==> src/rtl/mc_ctrl_pkg.sv <==
// Shared encodings for the multicycle main controller: states, opcodes,
// ALUop values (shared with the ALU control decoder) and mux selects.
package mc_ctrl_pkg;

    typedef enum logic [3:0] {
        S_FETCH  = 4'd0,
        S_DECODE = 4'd1,
        S_MEMADR = 4'd2,
        S_MEMRD  = 4'd3,
        S_MEMWB  = 4'd4,
        S_MEMWR  = 4'd5,
        S_RTEXEC = 4'd6,
        S_RTWB   = 4'd7,
        S_BRANCH = 4'd8,
        S_JUMP   = 4'd9,
        S_IEXEC  = 4'd10,
        S_IWB    = 4'd11,
        S_TRAP   = 4'd12
    } state_t;

    localparam logic [5:0] OP_RTYPE = 6'h00;
    localparam logic [5:0] OP_J     = 6'h02;
    localparam logic [5:0] OP_BEQ   = 6'h04;
    localparam logic [5:0] OP_BNE   = 6'h05;
    localparam logic [5:0] OP_ADDI  = 6'h08;
    localparam logic [5:0] OP_SLTI  = 6'h0A;
    localparam logic [5:0] OP_ANDI  = 6'h0C;
    localparam logic [5:0] OP_ORI   = 6'h0D;
    localparam logic [5:0] OP_LW    = 6'h23;
    localparam logic [5:0] OP_SW    = 6'h2B;

    localparam logic [4:0] ALUOP_ADD   = 5'd0;
    localparam logic [4:0] ALUOP_SUB   = 5'd1;
    localparam logic [4:0] ALUOP_RTYPE = 5'd2;
    localparam logic [4:0] ALUOP_AND   = 5'd3;
    localparam logic [4:0] ALUOP_OR    = 5'd4;
    localparam logic [4:0] ALUOP_SLT   = 5'd5;

    localparam logic [1:0] SRCB_REGB    = 2'b00;
    localparam logic [1:0] SRCB_FOUR    = 2'b01;
    localparam logic [1:0] SRCB_IMM     = 2'b10;
    localparam logic [1:0] SRCB_IMM_SH2 = 2'b11;

    localparam logic [1:0] PCSRC_ALU    = 2'b00;
    localparam logic [1:0] PCSRC_ALUOUT = 2'b01;
    localparam logic [1:0] PCSRC_JUMP   = 2'b10;
    localparam logic [1:0] PCSRC_EXC    = 2'b11;

    // States that wait on the memory handshake and run the timeout counter.
    function automatic logic is_mem_state(input state_t s);
        return (s == S_FETCH) || (s == S_MEMRD) || (s == S_MEMWR);
    endfunction

endpackage

==> src/rtl/mc_ctrl_outdec.sv <==
// Pure control-word decoder: current state, latched opcode, zero flag and
// mem_ready in, datapath/memory enables out. No state of its own.
module mc_ctrl_outdec
    import mc_ctrl_pkg::*;
(
    input  logic [3:0] state_i,
    input  logic [5:0] op_i,
    input  logic       z_i,
    input  logic       mem_ready_i,
    output logic [4:0] alu_op_o,
    output logic       pc_write_o,
    output logic       iord_o,
    output logic       mem_read_o,
    output logic       mem_write_o,
    output logic       ir_write_o,
    output logic       mem_to_reg_o,
    output logic       reg_dst_o,
    output logic       reg_write_o,
    output logic       alu_src_a_o,
    output logic [1:0] alu_src_b_o,
    output logic [1:0] pc_source_o
);

    // Control word per state; everything idles at zero unless the state drives it.
    always_comb begin
        alu_op_o     = ALUOP_ADD;
        pc_write_o   = 1'b0;
        iord_o       = 1'b0;
        mem_read_o   = 1'b0;
        mem_write_o  = 1'b0;
        ir_write_o   = 1'b0;
        mem_to_reg_o = 1'b0;
        reg_dst_o    = 1'b0;
        reg_write_o  = 1'b0;
        alu_src_a_o  = 1'b0;
        alu_src_b_o  = SRCB_REGB;
        pc_source_o  = PCSRC_ALU;
        case (state_i)
            S_FETCH: begin
                mem_read_o  = 1'b1;
                alu_src_b_o = SRCB_FOUR;
                if (mem_ready_i) begin
                    ir_write_o = 1'b1;
                    pc_write_o = 1'b1;
                end else begin
                    ir_write_o = 1'b0;
                    pc_write_o = 1'b0;
                end
            end
            S_DECODE: alu_src_b_o = SRCB_IMM_SH2;
            S_MEMADR: begin
                alu_src_a_o = 1'b1;
                alu_src_b_o = SRCB_IMM;
            end
            S_MEMRD: begin
                mem_read_o = 1'b1;
                iord_o     = 1'b1;
            end
            S_MEMWB: begin
                reg_write_o  = 1'b1;
                mem_to_reg_o = 1'b1;
            end
            S_MEMWR: begin
                mem_write_o = 1'b1;
                iord_o      = 1'b1;
            end
            S_RTEXEC: begin
                alu_src_a_o = 1'b1;
                alu_op_o    = ALUOP_RTYPE;
            end
            S_RTWB: begin
                reg_write_o = 1'b1;
                reg_dst_o   = 1'b1;
            end
            S_BRANCH: begin
                alu_src_a_o = 1'b1;
                alu_op_o    = ALUOP_SUB;
                pc_source_o = PCSRC_ALUOUT;
                if (op_i == OP_BEQ) begin
                    pc_write_o = z_i;
                end else if (op_i == OP_BNE) begin
                    pc_write_o = ~z_i;
                end else begin
                    pc_write_o = 1'b0;
                end
            end
            S_JUMP: begin
                pc_write_o  = 1'b1;
                pc_source_o = PCSRC_JUMP;
            end
            S_IEXEC: begin
                alu_src_a_o = 1'b1;
                alu_src_b_o = SRCB_IMM;
                case (op_i)
                    OP_ANDI: alu_op_o = ALUOP_AND;
                    OP_ORI:  alu_op_o = ALUOP_OR;
                    OP_SLTI: alu_op_o = ALUOP_SLT;
                    default: alu_op_o = ALUOP_ADD;
                endcase
            end
            S_IWB:   reg_write_o = 1'b1;
            S_TRAP: begin
                pc_write_o  = 1'b1;
                pc_source_o = PCSRC_EXC;
            end
            default: alu_op_o = ALUOP_ADD;
        endcase
    end

endmodule

==> src/rtl/mc_main_ctrl.sv <==
// Multicycle MIPS-style main control FSM with memory-ready timeout.
// Build option: MC_ILLEGAL_TRAP_EN traps unknown opcodes instead of treating them as NOPs.
module mc_main_ctrl
    import mc_ctrl_pkg::*;
#(
    parameter int STATE_W      = 4,
    parameter int MEM_WAIT_MAX = 15
)
(
    input  logic               clk,
    input  logic               rst_n,
    input  logic [5:0]         opcode,
    input  logic               z,
    input  logic               mem_ready,
    output logic [4:0]         ALUop,
    output logic               pc_write,
    output logic               IorD,
    output logic               mem_read,
    output logic               mem_write,
    output logic               ir_write,
    output logic               mem_to_reg,
    output logic               reg_dst,
    output logic               reg_write,
    output logic               alu_src_a,
    output logic [1:0]         alu_src_b,
    output logic [1:0]         pc_source,
    output logic               fault,
    output logic [STATE_W-1:0] state_dbg
);

    localparam int WAIT_W = (MEM_WAIT_MAX < 2) ? 1 : $clog2(MEM_WAIT_MAX + 1);
    localparam logic [WAIT_W-1:0] WAIT_LAST = WAIT_W'(MEM_WAIT_MAX - 1);
    localparam logic [WAIT_W-1:0] WAIT_ONE  = WAIT_W'(1);

    state_t            state_q, state_d;
    logic [WAIT_W-1:0] wait_q, wait_d;
    logic              fault_q, fault_d;
    logic [5:0]        op_q, op_d;

    logic [4:0] alu_op_s;
    logic       pc_write_s, iord_s, mem_read_s, mem_write_s, ir_write_s;
    logic       mem_to_reg_s, reg_dst_s, reg_write_s, alu_src_a_s;
    logic [1:0] alu_src_b_s, pc_source_s;

    // Next-state, opcode latch and memory-wait supervision.
    always_comb begin
        state_d = state_q;
        fault_d = fault_q;
        op_d    = op_q;
        wait_d  = {WAIT_W{1'b0}};
        case (state_q)
            S_FETCH:  state_d = mem_ready ? S_DECODE : S_FETCH;
            S_DECODE: begin
                op_d = opcode;
                case (opcode)
                    OP_RTYPE:                         state_d = S_RTEXEC;
                    OP_LW, OP_SW:                     state_d = S_MEMADR;
                    OP_BEQ, OP_BNE:                   state_d = S_BRANCH;
                    OP_J:                             state_d = S_JUMP;
                    OP_ADDI, OP_ANDI, OP_ORI, OP_SLTI: state_d = S_IEXEC;
                    default: begin
`ifdef MC_ILLEGAL_TRAP_EN
                        state_d = S_TRAP;
                        fault_d = 1'b1;
`else
                        state_d = S_FETCH;
`endif
                    end
                endcase
            end
            S_MEMADR: state_d = (op_q == OP_LW) ? S_MEMRD : S_MEMWR;
            S_MEMRD:  state_d = mem_ready ? S_MEMWB : S_MEMRD;
            S_MEMWB:  state_d = S_FETCH;
            S_MEMWR:  state_d = mem_ready ? S_FETCH : S_MEMWR;
            S_RTEXEC: state_d = S_RTWB;
            S_RTWB:   state_d = S_FETCH;
            S_BRANCH: state_d = S_FETCH;
            S_JUMP:   state_d = S_FETCH;
            S_IEXEC:  state_d = S_IWB;
            S_IWB:    state_d = S_FETCH;
            S_TRAP:   state_d = S_FETCH;
            default:  state_d = S_FETCH;
        endcase

        // A ready on the last permitted cycle still wins; only a miss there traps.
        if (is_mem_state(state_q) && !mem_ready) begin
            if (wait_q == WAIT_LAST) begin
                state_d = S_TRAP;
                fault_d = 1'b1;
                wait_d  = {WAIT_W{1'b0}};
            end else begin
                wait_d  = wait_q + WAIT_ONE;
            end
        end else begin
            wait_d = {WAIT_W{1'b0}};
        end
    end

    // State, wait counter, sticky fault and latched opcode.
    always_ff @(posedge clk or negedge rst_n) begin
        if (!rst_n) begin
            state_q <= S_FETCH;
            wait_q  <= {WAIT_W{1'b0}};
            fault_q <= 1'b0;
            op_q    <= 6'h00;
        end else begin
            state_q <= state_d;
            wait_q  <= wait_d;
            fault_q <= fault_d;
            op_q    <= op_d;
        end
    end

    mc_ctrl_outdec u_outdec (
        .state_i      (state_q),
        .op_i         (op_q),
        .z_i          (z),
        .mem_ready_i  (mem_ready),
        .alu_op_o     (alu_op_s),
        .pc_write_o   (pc_write_s),
        .iord_o       (iord_s),
        .mem_read_o   (mem_read_s),
        .mem_write_o  (mem_write_s),
        .ir_write_o   (ir_write_s),
        .mem_to_reg_o (mem_to_reg_s),
        .reg_dst_o    (reg_dst_s),
        .reg_write_o  (reg_write_s),
        .alu_src_a_o  (alu_src_a_s),
        .alu_src_b_o  (alu_src_b_s),
        .pc_source_o  (pc_source_s)
    );

    // Hold every control line low while reset is asserted, even though FETCH drives some.
    assign ALUop      = rst_n ? alu_op_s     : 5'd0;
    assign pc_write   = rst_n ? pc_write_s   : 1'b0;
    assign IorD       = rst_n ? iord_s       : 1'b0;
    assign mem_read   = rst_n ? mem_read_s   : 1'b0;
    assign mem_write  = rst_n ? mem_write_s  : 1'b0;
    assign ir_write   = rst_n ? ir_write_s   : 1'b0;
    assign mem_to_reg = rst_n ? mem_to_reg_s : 1'b0;
    assign reg_dst    = rst_n ? reg_dst_s    : 1'b0;
    assign reg_write  = rst_n ? reg_write_s  : 1'b0;
    assign alu_src_a  = rst_n ? alu_src_a_s  : 1'b0;
    assign alu_src_b  = rst_n ? alu_src_b_s  : 2'b00;
    assign pc_source  = rst_n ? pc_source_s  : 2'b00;
    assign fault      = rst_n ? fault_q      : 1'b0;
    assign state_dbg  = STATE_W'(state_q);

endmodule

==> config.mk <==
export PLATFORM = ihp-sg13g2
export DESIGN_NAME = mc_main_ctrl
export DESIGN_NICKNAME = d
export VERILOG_FILES = /design/src/rtl/mc_ctrl_pkg.sv /design/src/rtl/mc_ctrl_outdec.sv /design/src/rtl/mc_main_ctrl.sv
export SDC_FILE = /design/constraint.sdc
export NUM_CORES = 1
export LEC_CHECK = 0
export ABC_AREA = 1
export BUFFER_PORTS_ARGS = -buffer_cell sg13g2_buf_4
export CAP_MARGIN = 5
export CORE_AREA = 18 18 81 84
export DETAILED_ROUTE_END_ITERATION = 16
export DIE_AREA = 0 0 99 102
export PLACE_DENSITY_LB_ADDON = 0.12
export SYNTH_ARGS = -nofsm -noshare
export SYNTH_HDL_FRONTEND = slang
export SYNTH_SLANG_ARGS = --single-unit
export TNS_END_PERCENT = 50
==> constraint.sdc <==
create_clock -name clk -period 1.6 [get_ports clk]
set_clock_uncertainty 0.15 [all_clocks]
set_input_delay 0.16 -clock clk [delete_from_list [all_inputs] [get_ports clk]]
set_output_delay 0.16 -clock clk [all_outputs]
set_load 0.02 [all_outputs]
# Yosys cells after proc, flatten, opt, wreduce, memory -nomap -nowiden
# Cells that the tools add are included.
# Widths: inputs -> output; s select.
# totals
ff_bits,15
in_bits,10
word_cells,89
# classes
add_sub_neg,1
n_eq_ne,28
n_mux,39
bitwise,1
n_reduce_logical,16
# ops
cell,count
$eq 6x4->1 const B,7
$pmux 4 s7,1
$eq 4x4->1 const B,6
$eq 6x3->1 const B,4
$mux 1,22
$pmux 4 s5,1
$eq 6x6->1 const B,3
$eq 4x3->1 const B,4
$mux 4,4
$pmux 5 s3,1
$pmux 2 s3,2
$reduce_or 2->1,6
$mux 3,3
$pmux 3 s3,1
$eq 4x2->1 const B,2
$reduce_or 4->1,2
$eq 6x2->1 const B,1
$logic_not 6->1,1
$mux 5,1
$add 4x1->4 const B,1
$eq 4x1->1 const B,1
$logic_not 4->1,1
$mux 2,2
$pmux 1 s3,1
6 further kinds,7

# Longest topological paths before layout
# Gate-level depths: netlist (run 1).
# logic_depth
depth_word,6
mapped_depth,9

# Cells and area by module
# From an unflattened synthesis (run 1), not the netlist that was laid out.
# unflattened
hier_cells,219
hier_area_um2,2400.5
# by_module_without_submodules
module,instances,cells_per_inst,area_each_um2
mc_main_ctrl,1,157,1879.7
mc_ctrl_outdec,1,62,520.7

# Worst setup path after synthesis (run 1)
# OpenSTA, ideal clock, no wires.
# synth_timing
path_kind,reg-to-output
start,register state_q[2] (netlist: state_dbg[2])
end,output port reg_write
arrival_ps,977
required_time_ps,1290
setup_slack_ps,313
stages_incl_launch_ff,6
n_path_buf,0
cell_sequence,dfrbpq_1 inv_1 nor2_1 nand2_1 nor2_1 or2_1
# synth_between
elab_chain_len,4
word_cells_on_any_way,6
cone_classes,eq/ne: 3; mux: 2; reduce/logical: 1
# synth_lines
element,line,source
"start, declared",mc_main_ctrl.sv:35,"state_t state_q, state_d;"
"start signal, assigned",mc_main_ctrl.sv:107,state_q <= state_d;
$eq 4x3->1 or $eq 4x4->1 (tied branches),mc_ctrl_outdec.sv:38,case (state_i)
$reduce_or 3->1 (no line) (*),--,
$mux 1 (*),mc_ctrl_outdec.sv:38,
$mux 1 (*),mc_main_ctrl.sv:142,assign reg_write = rst_n ? reg_write_s : 1'b0;
"end, declared",mc_main_ctrl.sv:23,"output logic reg_write,"
# Mark *: on every way between the ends. The rest lies on a longest branch, timed or not.

# Worst setup path after layout (run 1)
# layout_timing
start,register state_q[1] (netlist: state_dbg[1])
end,output port ALUop[1]
# layout_between
elab_chain_len,3
word_cells_on_any_way,5
cone_classes,eq/ne: 3; mux: 2
# layout_lines
element,line,source
$eq 4x4->1 or $eq 4x3->1 (tied branches),mc_ctrl_outdec.sv:38,
$pmux 5 s3 (*),mc_ctrl_outdec.sv:38,
$mux 5 (*),mc_main_ctrl.sv:134,assign ALUop = rst_n ? alu_op_s : 5'd0;
"end, declared",mc_main_ctrl.sv:15,"output logic [4:0] ALUop,"
# Marked as above.

==> impl_metrics.ini, run 1 <==
[synth]
synth.ff_latch_count = 15
ys.warnings.count = 1
synth_area_um2 = 1960
synth_cells = 166
ys_types = 22
syn_area_per_cell_um2 = 11.8
synth_seq_area_share_pct = 37.5

[route]
drtIter0Drc = 86
antenna_left = 0
drc_errors = 0
vias_per_cell = 5.64
dr.pass1.iters = 4
avgRoutedWirePerCell_um = 20.4
vias = 1157
wl_um = 4190

[cts]
cts_buffer_depth = 2
cts_root_buf = buf_2
ctsHoldBuffers = 0
cts_setup_buffers = 0
numCtsBuffers = 5
htree_levels = 2
tritoncts = built
path_clk_slew_ns = 0.04
cts.sinks = 15
clk_latency_ns = 0.18

[power]
peakVddDrop_mv = 5.22
clkPwrFrac_pct = 10.5
combPwrFrac_pct = 36.2
power.total_uw = 1380
swShare_pct = 32.6
powerDensity_nw_per_um2 = 557
p_seq_share_pct = 53.3
p_int_uw = 929
leakage_uw = 0.107
p_switching_uw = 450

[floorplanning]
die_x_um = 99
rows = 17
well_tap_count = 0
die_area_um2 = 10100
initial_utilization_pct = 48.9
io_pins = 33
coreArea_um2 = 4010
die_h_um = 102

[worst_setup_path]
path_class = flip-flop to output pin
path_buf_inv = 2
crit_top_cell = nand2_1
worstSetupStartpointType = flip-flop
critical_path.top_delay_family = simple AND/OR/NAND/NOR gates
worstPathArrival_ns = 1.14
critPathRequiredTime_ns = 1.29
path_max_fanout = 7
slowest_delay_ns = 0.25
cp-end-kind = output pin
crit_chain = nand2_1 > inv_1 > nand2_1 > nor2_2 > nand2_1 > o21ai_1 > buf_4
slowest_stage = dfrbpq_1

[timing]
max_slew.worst_pin.slew_ns = 0.215
rsz0062_at_grt = no
drv_fanout = 0
slew_headroom_pct = 91.4
finalCriticalPeriod_ns = 1.45
finalCritPeriodShare_pct = 90.9
slew_viol_final = 0
fmax_ghz = 0.688
timing.final.ws_setup_ns = 0.146
setup_viol = 0
finalHoldViolCount = 0
fin_setup_tns_ns = 0

[final_layout]
area_delta_synth_final_pct = 26.4
antenna_cells = 0
final_util_pct = 61.8
final_cells = 205
fill_cells = 239
nets = 216
drive_gt1_share_pct = 21.5

[grt]
grt_pass1_wl_um = 6890
globalRoute.totalOverflow = 0
grt_usage_pct = 6.09
grt_pass1_vias = 1191
antenna_found_initial = 0
grt_max_degree = 9

[run_status]
outcome = complete, no violations

[run]
cap_violations = 0

[worst_hold_path]
hold_path_class = input port to flip-flop

[placed_design]
dp_hpwl_um = 3490
routabilityCongestion = 0.509
post-place-ws_ns = 0.298
placed_cells = 199
io_buffers = 30
-- kinds of logic after synthesis --
group | count (synthesis) | synth area share (%)
flops | 15 | 37.5
compound gates | 17 | 7.87
simple gates | 106 | 43.5
xor+xnor | 3 | 2.22
mux | 2 | 1.85
other cells | 1 | 0.370
buf+inv | 22 | 6.67
-- synthesized netlist by cell type, drive strengths merged --
cell type / instances / share of area [%]
a21oi: 13 / 6.0
and2: 1 / 0.46
buf: 2 / 0.74
dfrbpq: 15 / 38
inv: 20 / 5.9
mux2: 2 / 1.9
nand2: 32 / 12
nand2b: 5 / 2.3
nand3: 14 / 6.5
nand4: 3 / 1.7
nor2: 39 / 15
nor2b: 4 / 1.9
nor3: 7 / 3.2
o21ai: 4 / 1.9
or2: 1 / 0.46
tielo: 1 / 0.37
xnor2: 2 / 1.5
xor2: 1 / 0.74
-- through the flow --
stage,area [µm²],hold WS (ns)
detailed placement,2420,0.127
global placement,2420,0.133
global route,2480,0.00434
floorplan,1970,0.107
CTS,2470,0.00634
finish,2480,0.00765
-- worst paths after layout --
kind | from | slack (ns) | cells past startpoint | endpoint
max | state_dbg[1]$_DFF_PN0_ | 0.15 | 7 | ALUop[1]
min | opcode[3] | 0.008 | 3 | op_q[3]$_DFFE_PN0P_
max reg2reg | state_dbg[3]$_DFF_PN0_ | 0.34 | 5 | op_q[5]$_DFFE_PN0P_
min reg2reg | wait_q[3]$_DFF_PN0_ | 0.15 | 2 | wait_q[3]$_DFF_PN0_
max in group asynchronous | rst_n | 0.85 | 3 | state_dbg[1]$_DFF_PN0_
min in group asynchronous | rst_n | 0.04 | 1 | state_dbg[2]$_DFF_PN0_
-- metal layers --
layer	GRT usage, %	vias to the layer above	wire (µm)
Metal5	0	-	0
Metal4	0	0	97
Metal3	9.59	18	2000
Metal2	15.3	523	2090
Metal1	-	616	-
-- worst min-delay path, cell delays in order --
cell and delay, ns:
buf_4 0.06, nand2_1 0.04, o21ai_1 0.04
-- layout make-up --
cell class	count	area (µm²)	area share, %
Multi-Input combinational cell	128	1090	44.2
Sequential cell	15	735	29.7
Timing Repair Buffer	34	466	18.8
Inverter	20	116	4.69
Clock buffer	5	45.4	1.83
Tie cell	2	14.5	0.586
Clock inverter	1	5.44	0.220
-- state kept, by name, indices dropped and copies added (netlist names) --
signal,count
op_q,6
state_dbg,4
wait_q,4
fault_q,1
-- power by group through the flow --
stage | Combinational, µW | Clock (µW) | Sequential, µW
global route | 554 | 165 | 747
global placement | 489 | 0 | 738
detailed placement | 496 | 0 | 742
CTS | 498 | 147 | 736
finish | 499 | 144 | 736
floorplan | 310 | 0 | 736
-- repair_timing --
item | CTS | global route
setup endpoints to repair | 0 | 3
hold endpoints to repair | 0 | 0
gates resized for setup | 0 | 2
-- placed cells by master (no fill, tap or decap), drive strengths merged --
| cell | Yosys | layout |
|---|---|---|
| nor2 | 39 | 39 |
| nand4 | 3 | 3 |
| nand2 | 32 | 32 |
| and2 | 1 | 1 |
| inv | 20 | 21 |
| mux2 | 2 | 2 |
| dfrbpq | 15 | 15 |
| xor2 | 1 | 1 |
| a21oi | 13 | 13 |
| nand3 | 14 | 14 |
| xnor2 | 2 | 2 |
| o21ai | 4 | 4 |
| buf | 2 | 39 |
| nand2b | 5 | 5 |
| tielo | 1 | 2 |
| nor2b | 4 | 4 |
| or2 | 1 | 1 |
| nor3 | 7 | 7 |
(Power assumes the default switching activity.)
==> run 2, diff against run 1 <==
--- a/config.mk
+++ b/config.mk
@@ -11,7 +11,10 @@
 export CORE_AREA = 18 18 81 84
 export DETAILED_ROUTE_END_ITERATION = 16
 export DIE_AREA = 0 0 99 102
+export HOLD_SLACK_MARGIN = 0.15
+export MAX_ROUTING_LAYER = Metal4
 export PLACE_DENSITY_LB_ADDON = 0.12
+export SETUP_SLACK_MARGIN = 0.4
 export SYNTH_ARGS = -nofsm -noshare
 export SYNTH_HDL_FRONTEND = slang
 export SYNTH_SLANG_ARGS = --single-unit
==> run 2 against run 1 <==
Net effect:
- setup slack improved by 0.096 ns
- combinational power increased by 46%
- global-route usage up 4.1 points
- first-iteration DRC count is 17% higher
- sequential power increased by 0.5%
- power rose by 17%
- cell count grew 26%
- non-clock buffer count up 53
- clock power up 3%
- die area unchanged
- maximum frequency grew 7.1%
- final area rose by 26%
==> impl_metrics.ini, run 2 (synthesis results as in run 1) <==
[final_layout]
final_common_cell = buf_1
regMostFlops = op_q
multi_input_area_um2 = 1170
drive_gt1_share_pct = 28.7
largest_register_ffs = 6
regArea_um2 = 744
area_delta_synth_final_pct = 59.4
antenna_cells = 0
nets = 269
fill_cells = 169
mostFrequentLayoutCells = buf_1, nor2_1, nand2_1

[worst_setup_path]
critical_path.top_delay_family = buffers and inverters
crit_chain = inv_4 > nand2_2 > inv_2 > nand2_2 > nor2_2 > buf_2 > nand2_2 > buf_1 > a21oi_2 > buf_8
slowest_delay_ns = 0.21
worstSetupStartpointType = flip-flop
slowest_stage = dfrbpq_2
crit_top_cell = nand2_2
path_max_fanout = 3
critPathRequiredTime_ns = 1.29
path_buf_inv = 5
worstPathArrival_ns = 1.05
cp-end-kind = output pin
path_class = flip-flop to output pin

[timing]
finalHoldViolCount = 0
setup_viol = 0
rsz0062_at_grt = yes
slew_headroom_pct = 91.9
fin_setup_tns_ns = 0
drv_fanout = 0
fmax_ghz = 0.737
slew_viol_final = 0
max_slew.worst_pin.slew_ns = 0.204
timing.final.ws_setup_ns = 0.242
finalCritPeriodShare_pct = 84.8
finalCriticalPeriod_ns = 1.36
timing.hold.ws_ns = 0.155

[run]
cap_violations = 0

[power]
leakage_uw = 0.0845
powerDensity_nw_per_um2 = 518
peakVddDrop_mv = 6.38

[placed_design]
dp_hpwl_um = 3410
io_buffers = 30
post-place-ws_ns = 0.240
routabilityCongestion = 0.619

[cts]
htree_levels = 2
cts_root_buf = buf_2
clk_latency_ns = 0.18
cts_buffer_depth = 2
path_clk_slew_ns = 0.05
numCtsBuffers = 5
cts.sinks = 15
tritoncts = built

[grt]
globalRoute.totalOverflow = 0
grt_pass1_wl_um = 8300
antenna_found_initial = 0
grt_pass1_vias = 1406
grt_max_degree = 9
grt_usage_pct = 10.2

[run_status]
outcome = complete, no violations

[floorplanning]
initial_utilization_pct = 48.9
well_tap_count = 0
coreArea_um2 = 4010
die_x_um = 99
rows = 17
die_h_um = 102
die_area_um2 = 10100
io_pins = 33

[route]
vias_per_cell = 5.45
wl_um = 5330
drtIter0Drc = 101
antenna_left = 0
avgRoutedWirePerCell_um = 20.7
dr.pass1.iters = 4
drc_errors = 0
vias = 1406

[worst_hold_path]
hold_path_class = flip-flop to flip-flop
[run 2: repair_timing]
item                                    in CTS  in global routing
cloned                                       0                  0
setup buffers                               33                 10
pin swaps                                   13                 10
hold buffers                                10                  0
endpoints found under the setup margin      23                 23
resized for setup                           30                  8
hold endpoints to repair                    16                  0
[run 2: power breakdown]
part	total [µW]	internal, µW	switching (µW)
Sequential	740	671	69.2
Combinational	730	340	389
Clock	148	63.6	84.1
[run 2: final timing paths]
kind	startpoint	end	slack, ns	depth (start not counted)
max	state_dbg[0]$_DFF_PN0_	ALUop[2]	0.24	10
min	wait_q[0]$_DFF_PN0_	wait_q[0]$_DFF_PN0_	0.16	1
max reg2reg	state_dbg[0]$_DFF_PN0_	state_dbg[3]$_DFF_PN0_	0.29	14
min reg2reg	wait_q[0]$_DFF_PN0_	wait_q[0]$_DFF_PN0_	0.16	1
max in group asynchronous	rst_n	state_dbg[3]$_DFF_PN0_	0.86	2
min in group asynchronous	rst_n	op_q[4]$_DFFE_PN0P_	0.21	2
[run 2: area by class of cell]
cell class / count / area share (%)
Multi-Input combinational cell: 128 / 37.4
Tie cell: 2 / 0.465
Inverter: 20 / 4.07
Clock inverter: 1 / 0.174
Timing Repair Buffer: 87 / 32.6
Clock buffer: 5 / 1.45
Sequential cell: 15 / 23.8
[run 2: through the flow]
| step | area (µm²) | std cells | util, % | total power [µW] |
|---|---|---|---|---|
| 6_report | 3120 | 258 | 77.9 | 1620 |
| 4_1_cts | 3010 | 248 | 75.0 | 1530 |
| 3_3_place_gp | 2430 | 199 | 60.5 | 1230 |
| 3_5_place_dp | 2430 | 199 | 60.5 | 1240 |
| 2_1_floorplan | 1980 | 167 | - | 1050 |
| 5_1_grt | 3120 | 258 | 77.9 | 1720 |
[run 2: metal layers]
| metal | wire length [µm] | track usage [%] | vias to the layer above | part of all wire, % |
|---|---|---|---|---|
| Metal2 | 2740 | 19.4 | 619 | 51 |
| Metal3 | 2210 | 10.7 | 67 | 41 |
| Metal4 | 375 | 0.470 | 0 | 7.0 |
| Metal1 | - | - | 720 | - |
| Metal5 | 0 | - | - | 0 |
==> run 3, diff against run 2 <==
--- a/config.mk
+++ b/config.mk
@@ -5,7 +5,7 @@
 export SDC_FILE = /design/constraint.sdc
 export NUM_CORES = 1
 export LEC_CHECK = 0
-export ABC_AREA = 1
+export ABC_AREA = 0
 export BUFFER_PORTS_ARGS = -buffer_cell sg13g2_buf_4
 export CAP_MARGIN = 5
 export CORE_AREA = 18 18 81 84
==> constraint.sdc (replaced) <==
create_clock -name clk -period 1.3 [get_ports clk]
set_clock_uncertainty 0.15 [all_clocks]
set_input_delay 0.13 -clock clk [delete_from_list [all_inputs] [get_ports clk]]
set_output_delay 0.13 -clock clk [all_outputs]
set_load 0.02 [all_outputs]
==> run 3 against run 2 <==
Net effect:
- the run now ends with negative setup slack unresolved
- first-iteration DRC count down 30%
- synthesized cell count down 11%
- combinational power up 2%
- synthesized area up 4.8%
- non-clock buffer count down 10
- global-route usage up 0.53 points
- die area unchanged
==> impl_metrics.ini, run 3 <==
[floorplanning]
io_pins = 33
die_h_um = 102
die_x_um = 99
well_tap_count = 0
initial_utilization_pct = 51.2
die_area_um2 = 10100
rows = 17
coreArea_um2 = 4010

[worst_setup_path]
path_max_fanout = 3
path_buf_inv = 1
worstSetupStartpointType = flip-flop
critPathRequiredTime_ns = 1.02
critical_path.top_delay_family = simple AND/OR/NAND/NOR gates
cp-end-kind = output pin
slowest_stage = dfrbpq_2
crit_chain = nand2b_2 > nor2_2 > nand4_1 > or3_1 > o21ai_1 > buf_4
slowest_delay_ns = 0.21
path_class = flip-flop to output pin
worstPathArrival_ns = 1.06

[run]
cap_violations = 0

[cts]
cts_root_buf = buf_2
cts_buffer_depth = 2
numCtsBuffers = 5
ctsHoldBuffers = 8
clk_latency_ns = 0.18
path_clk_slew_ns = 0.05
tritoncts = built
cts.sinks = 15
htree_levels = 2

[run_status]
outcome = finished, violations left
violations = negative setup slack

[final_layout]
fin_area_um2 = 3200
final_common_cell = buf_4
nets = 234
area_delta_synth_final_pct = 55.9
largest_register_ffs = 6
final_cells = 224
final_util_pct = 79.9
drive_gt1_share_pct = 40.6
regMostFlops = op_q
mostFrequentLayoutCells = buf_4, buf_1, buf_2
fill_cells = 153
antenna_cells = 0

[route]
drc_errors = 0
wl_metal2_um = 3010
wl_um = 5410
drtIter0Drc = 71
antenna_left = 0
wl_metal4_um = 191
vias_per_cell = 6.11
dr.pass1.iters = 4
dr_wl_metal3_um = 2200
vias = 1369
avgRoutedWirePerCell_um = 24.1

[grt]
grt_pass1_vias = 1371
globalRoute.totalOverflow = 0
antenna_found_initial = 0
grt_usage_pct = 10.8
grt_pass1_wl_um = 8860
grt_max_degree = 9

[synth]
synth_area_um2 = 2050
ys.warnings.count = 1
synth_area_leaders = dfrbpq_1, a21oi_1, mux2_1, nor3_1, o21ai_1
syn_area_per_cell_um2 = 14.0
synth.ff_latch_count = 15
yosysTopAreaCell = dfrbpq_1
synth_cells = 147
ys_dominant_reg_cell = dfrbpq_1
yosys.cell_count.top_type = a21oi_1
synth.top_cells.by_count = a21oi_1, dfrbpq_1, nor2_1
ys_types = 35
synth_top_cell_area_share_pct = 35.8
synth_seq_area_share_pct = 35.8

[placed_design]
placed_cell_area_um2 = 2570
placed_cells = 184
io_buffers = 30
routabilityCongestion = 0.622
dp_hpwl_um = 3730

[timing]
max_slew.worst_pin.slew_ns = 0.262
finalCriticalPeriod_ns = 1.34
fin_setup_tns_ns = -0.124
finalHoldViolCount = 0
setup_viol = 4
rsz0062_at_grt = yes
slew_headroom_pct = 89.5
fmax_ghz = 0.744
timing.final.ws_setup_ns = -0.0443
drv_fanout = 0
slew_viol_final = 0
finalCritPeriodShare_pct = 103

[worst_hold_path]
hold_path_class = input port to flip-flop

[power]
power.total_uw = 1830
powerDensity_nw_per_um2 = 573
leakage_uw = 0.0833
peakVddDrop_mv = 5.07
run 3: cell count changes after synthesis, sizes merged, moves of 3 or more:
cell	previous run	this run
nand2	32	9
mux2	2	6
o21ai	4	11
nor4	0	6
buf	2	8
nor3	7	12
inv	20	6
a21oi	13	16
nand2b	5	9
nand3	14	3
or3	0	4
nor2	39	15
a22oi	0	3
run 3: per-stage QoR:
step | setup WS, ns | hold WS [ns]
6_report | -0.0443 | 0.129
5_1_grt | -0.126 | 0.150
4_1_cts | -0.0242 | 0.118
3_5_place_dp | 0.0529 | 0.147
3_3_place_gp | 0.0808 | 0.146
2_1_floorplan | 0.148 | 0.0770
run 3: final timing paths:
check / start / endpoint / slack, ns / depth (start not counted)
max: state_dbg[2]$_DFF_PN0_ / ALUop[1] / -0.04 / 6
min: mem_ready / state_dbg[0]$_DFF_PN0_ / 0.13 / 4
min in group asynchronous: rst_n / op_q[3]$_DFFE_PN0P_ / 0.35 / 3
min reg2reg: fault_q$_DFFE_PN0P_ / fault_q$_DFFE_PN0P_ / 0.16 / 1
max in group asynchronous: rst_n / wait_q[1]$_DFF_PN0_ / 0.43 / 3
max reg2reg: state_dbg[1]$_DFF_PN0_ / state_dbg[0]$_DFF_PN0_ / 0.04 / 8
run 3: cell type report:
cell class / count / area, µm² / area share [%]
Multi-Input combinational cell: 117 / 1320 / 41.3
Timing Repair Buffer: 77 / 1030 / 32.1
Sequential cell: 15 / 744 / 23.2
Tie cell: 2 / 14.5 / 0.453
Clock inverter: 1 / 5.44 / 0.170
Inverter: 6 / 36.3 / 1.13
Clock buffer: 6 / 52.6 / 1.64
run 3: tightest hold or removal path: cells and delay by family:
family	cells	cell delay, ns
AOI/OAI and AO/OA	2	0.17
and+or+nand+nor	1	0.05
buffers and inverters	1	0.09
run 3: power by group:
part	switching (µW)	internal (µW)
registers	95.6	802
logic	348	393
clock network	108	86.9
run 3: repair_timing:
action,4_1_cts,5_1_grt
pin swaps,11,5
gates cloned,0,0
endpoints found under the hold margin,13,1
setup buffers,22,3
resized for setup,37,6
endpoints found under the setup margin,32,35
run 3: cell families after synthesis:
logic type	share of synthesized area [%]
buffers and inverters	6.10
and+or+nand+nor	35.5
other	0.353
xor gates and xnor gates	2.12
DFF	35.8
muxes	5.30
AOI/OAI and AO/OA	14.8
run 3: per-layer routing:
| layer | GRT usage (%) | part of all wire (%) | up-vias |
|---|---|---|---|
| Metal5 | - | 0 | - |
| Metal4 | 0 | 3.5 | 0 |
| Metal3 | 11.4 | 41 | 38 |
| Metal2 | 20.6 | 56 | 647 |
| Metal1 | - | - | 684 |
